===== config.mk =====
export PLATFORM = asap7
export DESIGN_NAME = eof_detect_mr
export DESIGN_NICKNAME = d
export VERILOG_FILES = /design/src/rtl/eof_detect_mr.sv
export SDC_FILE = /design/constraint.sdc
export NUM_CORES = 1
export LEC_CHECK = 0
export BUFFER_PORTS_ARGS = -buffer_cell BUFx3_ASAP7_75t_R
export CAP_MARGIN = 5
export CORE_MARGIN = 1
export CORE_UTILIZATION = 51
export CORNER = TC
export CTS_CLUSTER_SIZE = 16
export DETAILED_ROUTE_END_ITERATION = 6
export GPL_TIMING_DRIVEN = 0
export PLACE_DENSITY = 0.82
export SLEW_MARGIN = 40
export SYNTH_ARGS = -nofsm -noshare
export SYNTH_HDL_FRONTEND = slang
export SYNTH_SLANG_ARGS = --single-unit

===== constraint.sdc =====
# times in ps, capacitances in fF
create_clock -name in_clk -period 249 [get_ports in_clk]
set_input_delay 49.8 -clock in_clk [delete_from_list [all_inputs] [get_ports in_clk]]
set_output_delay 49.8 -clock in_clk [all_outputs]
set_load 10 [all_outputs]

===== src/rtl/eof_detect_mr.sv =====
// End-of-frame detector for ISO 14443-A Modified Miller reader-to-card frames.
// Arms on SoF, then watches carrier/pause run lengths for EoF or a broken pause.
module eof_detect_mr #(
  parameter int BASE_ETU    = 32,
  parameter int CNT_W       = 8,
  parameter int SYNC_STAGES = 2
) (
  input  logic       in_clk,
  input  logic       in_PoR,
  input  logic       in_data,
  input  logic       in_z_detected,
  input  logic       in_enable,
  input  logic [1:0] in_rate,
  output logic       out_eof,
  output logic       out_frame_active,
  output logic       out_pause_err
);

  typedef enum logic {IDLE, ARMED} state_t;

  localparam logic [CNT_W-1:0] BASE    = CNT_W'(BASE_ETU);
  localparam logic [CNT_W-1:0] CNT_MAX = '1;

  state_t           state, state_next;
  logic [1:0]       rate_q, rate_next;
  logic [CNT_W-1:0] hi_cnt, lo_cnt, hi_next, lo_next;
  logic [CNT_W-1:0] hi_inc, lo_inc;
  logic [CNT_W-1:0] etu, t_high, t_low;
  logic             eof_next, err_next;
  logic             d_s;

  // Synchroniser flops reset to carrier-present so reset release never looks like a pause.
  generate
    if (SYNC_STAGES == 0) begin : g_nosync
      assign d_s = in_data;
    end else begin : g_sync
      logic [SYNC_STAGES-1:0] sync_q;
      always_ff @(posedge in_clk or negedge in_PoR) begin
        if (!in_PoR) sync_q <= '1;
        else         sync_q <= (sync_q << 1) | SYNC_STAGES'(in_data);
      end
      assign d_s = sync_q[SYNC_STAGES-1];
    end
  endgenerate

  assign etu    = BASE >> rate_q;
  assign t_high = etu + (etu >> 1);
  assign t_low  = etu >> 1;

  assign hi_inc = (hi_cnt == CNT_MAX) ? hi_cnt : hi_cnt + 1'b1;
  assign lo_inc = (lo_cnt == CNT_MAX) ? lo_cnt : lo_cnt + 1'b1;

  // Exit decisions use the post-increment count so the pulse lands on the edge the run completes.
  always_comb begin
    state_next = state;
    rate_next  = rate_q;
    hi_next    = '0;
    lo_next    = '0;
    eof_next   = 1'b0;
    err_next   = 1'b0;
    case (state)
      IDLE: begin
        if (in_z_detected && in_enable) begin
          state_next = ARMED;
          rate_next  = in_rate;
        end
      end
      ARMED: begin
        if (!in_enable) begin
          state_next = IDLE;
        end else if (d_s) begin
          if (hi_inc >= t_high) begin
            eof_next   = 1'b1;
            state_next = IDLE;
          end else begin
            hi_next = hi_inc;
          end
        end else begin
          if (lo_inc > t_low) begin
            err_next   = 1'b1;
            state_next = IDLE;
          end else begin
            lo_next = lo_inc;
          end
        end
      end
      default: state_next = IDLE;
    endcase
  end

  always_ff @(posedge in_clk or negedge in_PoR) begin
    if (!in_PoR) begin
      state         <= IDLE;
      rate_q        <= 2'd0;
      hi_cnt        <= '0;
      lo_cnt        <= '0;
      out_eof       <= 1'b0;
      out_pause_err <= 1'b0;
    end else begin
      state         <= state_next;
      rate_q        <= rate_next;
      hi_cnt        <= hi_next;
      lo_cnt        <= lo_next;
      out_eof       <= eof_next;
      out_pause_err <= err_next;
    end
  end

  assign out_frame_active = (state == ARMED);

  a_exclusive_pulses: assert property (@(posedge in_clk) disable iff (!in_PoR)
    !(out_eof && out_pause_err));

endmodule


* Word-level counts from Yosys, hierarchy flattened
Index checks and enable logic that the tools add are counted.
Word-level totals: input port bits 7, flip-flop bits (word level) 23, output and inout port bits 3, logic and storage cells 43
Operators by class: $lt $le $gt $ge 2, multiplexer cells 24, reduce and logical (&&, ||, !) cells 2, bitwise operators 2, shift operators 1, add/subtract/negate cells 3, eq/ne operators 2
Operators by type and width (number):
- $mux 8 | 10
- $add 8x1->8 const B | 2
- $eq 8x8->1 const B | 2
- $mux 1 | 13
- $add 8x7->8 | 1
- $ge 8x8->1 | 1
- $gt 8x7->1 | 1
- $shr 6x2->8 const A | 1
- $or 2x1->2 | 1
- $pmux 1 s2 | 1
- $reduce_and 2->1 | 1
- $logic_and 1x1->1 | 1
- $not 1->1 | 1

* Longest topological paths before layout
Gate-level depths: netlist of the first run.
word-level depth 7, depth in mapped cells 6, depth with buffers taken out 5

* Worst setup path after synthesis of the first run
Ideal clock, no wire load.
path kind flip-flop to flip-flop, start reg hi_cnt[1], end reg state (netlist: out_frame_active), arrival time 262.2 ps, period minus slack after synthesis 270.9 ps, path slack -21.9 ps, path buffers 0, library setup time 8.7 ps, data required time 240.3 ps, stages on the path, launching flop included 6, cell sequence DFFASRHQNx1 OR4x2 AND2x4 AO221x1 OA211x2 OR3x1
On the way: word-level cells in the longest chain between the ends 7, elaborated cells between the ends (all ways) 8, those cells by class 1 x add/sub; 1 x order compare; 1 x eq/ne; 5 x mux
RTL lines:
- start, declared | RTL line 26 | logic [CNT_W-1:0] hi_cnt, lo_cnt, hi_next, lo_next;
- start signal, assigned | RTL line 102 | hi_cnt <= hi_next;
- $add 8x1->8 / $eq 8x8->1 (equally long branches) | RTL line 50 | assign hi_inc = (hi_cnt == CNT_MAX) ? hi_cnt : hi_cnt + 1'b1;
- $mux 8 (*) | RTL line 50
- $ge 8x8->1 (*) | RTL line 72 | if (hi_inc >= t_high) begin
- $mux 1 (*) | RTL line 72
- $mux 1 (*) | RTL line 71 | end else if (d_s) begin
- $mux 1 (*) | RTL line 69 | if (!in_enable) begin
- $pmux 1 s2 (*) | RTL line 61 | case (state)
- via state_next | RTL line 24 | state_t state, state_next;
- end signal, assigned | RTL line 100 | state <= state_next;
- end, declared | RTL line 24
The timed path passes the listed nets; every way through them passes the cells marked *. A chain may end at the register's enable or synchronous reset.

* Final worst setup path of the first run
Same ends and word-level chain as after synthesis.

==> impl_metrics.toml, run 1 <==
[logic_synthesis]
synth_flop_cell = "DFFASRHQNx1"
synth_warnings = 1
syn-mean-instance-area_um2 = 0.154
async_flop_share = 1.00
ys_seq_area_frac = 0.503
synth.ff_latch_count = 18
ys_types = 25
netlist_area_um2 = 13.6
netlist_instances = 88

[clocking]
clockRootBuffer = "BUFx2"
clk_pin_slew_worst_paths_ps = 31
clock_path_buffers = 2
cts_tree = "built"
clk_latency_ps = 46
clkSinkCount = 18
cts.htree.levels = 1
numCtsBuffers = 3

[critical_path]
ff2ff_path_depth = 5
crit_chain = "OR4x2, OR3x1, AND4x2, OA211x2, OR3x1"
cp_common_cell = "OR3x1"
worstPathArrival_ps = 320
path_max_fanout = 7
slowest_stage = "DFFASRHQNx1"
crit_path_start_kind = "register"
cp_num_buf_inv = 0
cp_slowest_stage_delay_ps = 78
cp_top_family = "simple AND/OR/NAND/NOR gates"
end_kind = "register"
critPathRequiredTime_ps = 291
cp.depth = 5
worstSetupPathType = "reg -> reg"

[cells_and_area]
drive_above_1_share = 0.444
final_nets = 141
fillers = 132
num_antenna_cells = 0
areaGrowthSynthToFinish_pct = 32.1
final_cells = 169

[sta]
hold_viol = 0
finalSetupViolCount = 8
clock_skew_ps = 3.48
fin_ws_ps = -28.7
timing.final.crit_period_ps = 278
whs_ps = 14.3
fmax_mhz = 3600
rsz0062_at_grt = "true"
worstMarginPinSlew_ps = 68.1
slew_headroom = 0.787
slew_violations = 0
fin_crit_sh = 1.12

[global_route]
grt_max_degree = 19
grt_pass1_vias = 918
grt_overflow_total = 0
grt_first_pass_wirelength_um = 393
grt_usage = 0.0614

[floorplanning]
row_count = 18
die_height_um = 7.16
ios = 10
core-area_um2 = 24.9
start_util = 0.544
die_x_um = 7.16
design.die.area_um2 = 51.3

[drt]
viasPerCell = 5.57
drt_iter0_markers = 35
vias = 941
drc_errors = 0
ant_nets = 0
firstDrtPassIters = 3
wl_per_cell_um = 1.37
wirelength_um = 231

[hold_path]
min_path_type = "in -> async"

[placement]
dp_cells = 150
place_congestion = 0.480
port_buffers = 9
detailed_place_hpwl_um = 152

[power]
power.density_nw_per_um2 = 8520
p_total_uw = 153
ir_drop_uv = 4660
leakage_uw = 0.0148

[run]
maxCapViolations = 0

[outcome]
status = "complete, but fails checks"
violations = "setup timing"
-- area by class of cell --
type	instances	area, um^2	share of cell area
multi-input cells	57	6.09	0.340
tie cells	18	0.787	0.0439
clock buffers	4	0.394	0.0220
flip-flops and latches	18	6.82	0.380
plain buffers	3	0.321	0.0179
well taps	36	1.05	0.0585
inverters	9	0.394	0.0220
repair buffers	24	2.07	0.115
-- cell families after synthesis --
| family | synth area share |
|---|---|
| buffers and inverters | 0.0505 |
| other | 0.00322 |
| AO/OA/AOI/OAI | 0.119 |
| XOR/XNOR | 0.0827 |
| flip-flops | 0.503 |
| AND/OR/NAND/NOR | 0.242 |
-- power by group --
group / switching [uW] / internal [uW] / total, uW
clock network: 26.8 / 25.9 / 52.7
logic: 20.6 / 20.4 / 40.9
registers: 1.80 / 57.3 / 59.1
total: 49.2 / 104 / 153
-- metrics by stage --
step	cell area [um^2]	setup WS [ps]	TNS, ps	util
floorplan	14.3	-21.2	-119	-
finish	17.9	-28.7	-157	0.719
detailed placement	16.2	-35.7	-221	0.648
CTS	17.5	-22.8	-138	0.702
global placement	16.2	-31.8	-192	0.648
global route	17.9	-34.5	-202	0.719
-- cell usage after synthesis (all sizes together), types with 2 or more instances --
master     number  area, um^2
AO21            5       0.437
DFFASRHQN      18        6.82
NOR2            4       0.350
AND4            3       0.321
AND3            6       0.525
XNOR2           3       0.481
INV             9       0.394
OAI21           2       0.233
OR3             6       0.525
BUF             3       0.292
XOR2            4       0.642
NAND2           3       0.262
AND2           10       0.933
OA21            3       0.306
OA211           2       0.233
-- what timing repair did --
action / CTS / global route
pin swaps: 7 / 6
setup buffers: 9 / 4
setup endpoints to repair: 10 / 10
hold buffers: 2 / 0
endpoints found under the hold margin: 10 / 0
resized for setup: 1 / 3
-- metal layers --
layer | vias up | track usage | routed length (um)
M7 | - | 0 | 0
M6 | 0 | 0 | 0
M5 | 0 | 0.0313 | 9
M4 | 10 | 0.0157 | 19
M3 | 58 | 0.128 | 123
M2 | 508 | 0.125 | 78
M1 | 365 | - | -
-- registers in the layout, summed over array words and instances, names as in the netlist --
name / count
hi_cnt: 6
out_pause_err: 1
g_sync.sync_q: 2
lo_cnt: 5
out_frame_active: 1
rate_q: 2
out_eof: 1
-- path summary, 6_finish.rpt --
path,start,to,slack [ps]
min reg2reg,g_sync.sync_q[0]$_DFF_PN1_,g_sync.sync_q[1]$_DFF_PN1_,48
min,in_PoR,lo_cnt[2]$_DFF_PN0_,14
max reg2reg,hi_cnt[1]$_DFF_PN0_,out_frame_active$_DFF_PN0_,-29
max in group asynchronous,in_PoR,g_sync.sync_q[0]$_DFF_PN1_,197
min in group in_clk,in_data,g_sync.sync_q[0]$_DFF_PN1_,15
max,hi_cnt[1]$_DFF_PN0_,out_frame_active$_DFF_PN0_,-29
-- cells in the final DEF, fill, tap and decap left out, types with 4 or more instances in the layout --
cell / Yosys / routed
BUFx3: 0 / 24
TIEHIx1: 1 / 18
BUFx2: 2 / 5
OR3x1: 6 / 6
AND2x2: 9 / 9
AND3x1: 6 / 6
DFFASRHQNx1: 18 / 18
AO21x1: 5 / 5
INVx1: 9 / 9
XOR2x2: 4 / 4
No activity file was read; power rests on OpenSTA's default activity.
==> inputs of run 2 (changes only) <==
--- a/config.mk
+++ b/config.mk
@@ -8,12 +8,12 @@
 export BUFFER_PORTS_ARGS = -buffer_cell BUFx3_ASAP7_75t_R
 export CAP_MARGIN = 5
 export CORE_MARGIN = 1
-export CORE_UTILIZATION = 51
+export CORE_UTILIZATION = 45
 export CORNER = TC
 export CTS_CLUSTER_SIZE = 16
 export DETAILED_ROUTE_END_ITERATION = 6
-export GPL_TIMING_DRIVEN = 0
-export PLACE_DENSITY = 0.82
+export GPL_TIMING_DRIVEN = 1
+export PLACE_DENSITY = 0.75
 export SLEW_MARGIN = 40
 export SYNTH_ARGS = -nofsm -noshare
 export SYNTH_HDL_FRONTEND = slang
==> run 2 against run 1 <==
Effect of this change:
- flip-flop and latch count stayed put
- global-route usage is 0.44 points lower
- cell area is 2.8% higher
- sequential power is 1% higher
- routed wire length is 6.9% higher
- critical path depth stayed put
- via count is 0.96% higher
- the run still ends with setup timing unresolved
- count of clock-buffer cells in the layout stayed put
- first-iteration DRC count is 23% lower
- setup slack better by 4.1 ps
- critical path type unchanged
==> impl_metrics.toml, run 2 (synthesis gave the netlist of run 1 again) <==
[cells_and_area]
layout_common_cells = "BUFx3, DFFASRHQNx1, TIEHIx1, INVx1, AND2x2"
finish.utilization = 0.626
num_antenna_cells = 0
largest_reg_flops = 6
layout.cells.most_common = "BUFx3"
drive_above_1_share = 0.457
final_nets = 146
regMostFlops = "hi_cnt"
reg_top3 = "hi_cnt (6), lo_cnt (5)"
areaGrowthSynthToFinish_pct = 35.8

[power]
seq_power_share = 0.375
p_total_uw = 159
power_frac_clock = 0.332
leakage_uw = 0.0154
p_sw_uw = 51.5
swShare = 0.323
ir_drop_uv = 4450
power.density_nw_per_um2 = 8650
intPower_uw = 108
pwr-share-comb = 0.292

[critical_path]
worstSetupPathType = "reg -> reg"
end_kind = "register"
r2r-start = "hi_cnt[0]$_DFF_PN0_"
ff2ff_path_depth = 5
worstPathArrival_ps = 317
critPathRequiredTime_ps = 293
crit_path_start_kind = "register"
worst_r2r_endpoint = "out_frame_active$_DFF_PN0_"
startpoint = "hi_cnt[0]$_DFF_PN0_"
path_max_fanout = 7
setup.worst_path.end = "out_frame_active$_DFF_PN0_"
reg2reg_slack_ps = -25

[drt]
firstDrtPassIters = 3
ant_nets = 0
wl_per_cell_um = 1.39
viasPerCell = 5.34
vias = 950
drt_iter0_markers = 27
drc_errors = 0
route.m4.wl_um = 25
wl_m2_um = 80
wl_m3_um = 135
wirelength_um = 247

[global_route]
grt_overflow_total = 0
grt_usage = 0.0571
grt_max_degree = 19
gr-usage-m2 = 0.113
grt_first_pass_wirelength_um = 410
grt_pass1_vias = 931
globalRoutem4Util = 0.0254
grt_busiest_layer = "M3"
grt_util_m3 = 0.122

[sta]
worstMarginPinSlew_ps = 56.1
hold_viol = 0
slew_headroom = 0.825
fin_crit_sh = 1.10
tns_ps = -136
fin_ws_ps = -24.6
rsz0062_at_grt = "true"
clock_skew_ps = 4.39
finalSetupViolCount = 8
fmax_mhz = 3650
slew_violations = 0
timing.final.crit_period_ps = 274

[floorplanning]
core-area_um2 = 29.5
start_util = 0.461
die_height_um = 7.49
die_x_um = 7.49
design.die.area_um2 = 56.1
row_count = 20
ios = 10

[placement]
port_buffers = 9
pre_cts_ws_ps = -18.8
place_congestion = 0.458
detailed_place_hpwl_um = 173

[hold_path]
min_path_type = "in -> async"

[clocking]
clk_pin_slew_worst_paths_ps = 32
cts_tree = "built"
numCtsBuffers = 3
clk_latency_ps = 46
clock_path_buffers = 2
clkSinkCount = 18
clockRootBuffer = "BUFx2"
cts.htree.levels = 1

[outcome]
violations = "setup timing"
status = "complete, but fails checks"

[run]
maxCapViolations = 0
## run 2: cell types whose count changed in the layout (fill, tap and decap cells not counted)
| cell | change |
|---|---|
| BUFx3 | +5 |
| NOR2x1 | +1 |
| NOR2x2 | -1 |
## run 2: final cells by class
class	instances	area [um^2]
Fill cell	152	11.0
Sequential cell	18	6.82
Multi-Input combinational cell	57	6.04
Timing Repair Buffer	32	2.83
Tap cell	40	1.17
Tie cell	18	0.787
Clock buffer	4	0.394
Inverter	9	0.394
## run 2: critical path, cell delays in order (launching register included)
cell and delay [ps]:
DFFASRHQNx1 78, OR4x2 60, OR3x1 35, AND4x2 21, OA211x2 45, OR3x1 32
## run 2: timing repair
action,4_1_cts,5_1_grt
hold buffers,2,0
endpoints found under the hold margin,10,0
pin swaps,6,1
endpoints found under the setup margin,13,8
setup buffers,6,1
resized for setup,1,0
## run 2: how the worst min path moves through the flow
stage	to	slack, ps	depth (start not counted)
after floorplan	g_sync.sync_q[0]$_DFF_PN1_	23	0
after global placement	g_sync.sync_q[1]$_DFF_PN1_	48	1
after detailed placement	g_sync.sync_q[1]$_DFF_PN1_	47	1
after CTS	g_sync.sync_q[0]$_DFF_PN1_	13	2
after global routing	g_sync.sync_q[0]$_DFF_PN1_	11	2
final	lo_cnt[4]$_DFF_PN0_	13	2
## run 2: per-layer routing
layer | vias to the layer above | share of wire
M5 | 0 | 0.020
M3 | 53 | 0.55
M1 | 375 | -
M4 | 9 | 0.10
M2 | 513 | 0.32
M6 | 0 | 0
M7 | - | 0
## run 2: through the flow
stage          hold slack, ps  cell area [um^2]  instances
2_1_floorplan            23.1              14.3        105
3_3_place_gp             47.6              17.2        165
3_5_place_dp             47.2              17.2        165
4_1_cts                  13.3              18.3        177
5_1_grt                  11.1              18.4        178
6_report                 12.9              18.4        178
## run 2: power by group through the flow
stage | clock [uW] | combinational, uW | sequential [uW]
after global routing | 55.5 | 48.5 | 60.0
after global placement | 0 | 35.2 | 65.4
after detailed placement | 0 | 35.7 | 65.6
after floorplan | 0 | 28.7 | 60.7
after CTS | 53.8 | 46.2 | 59.7
final | 53.0 | 46.6 | 59.8
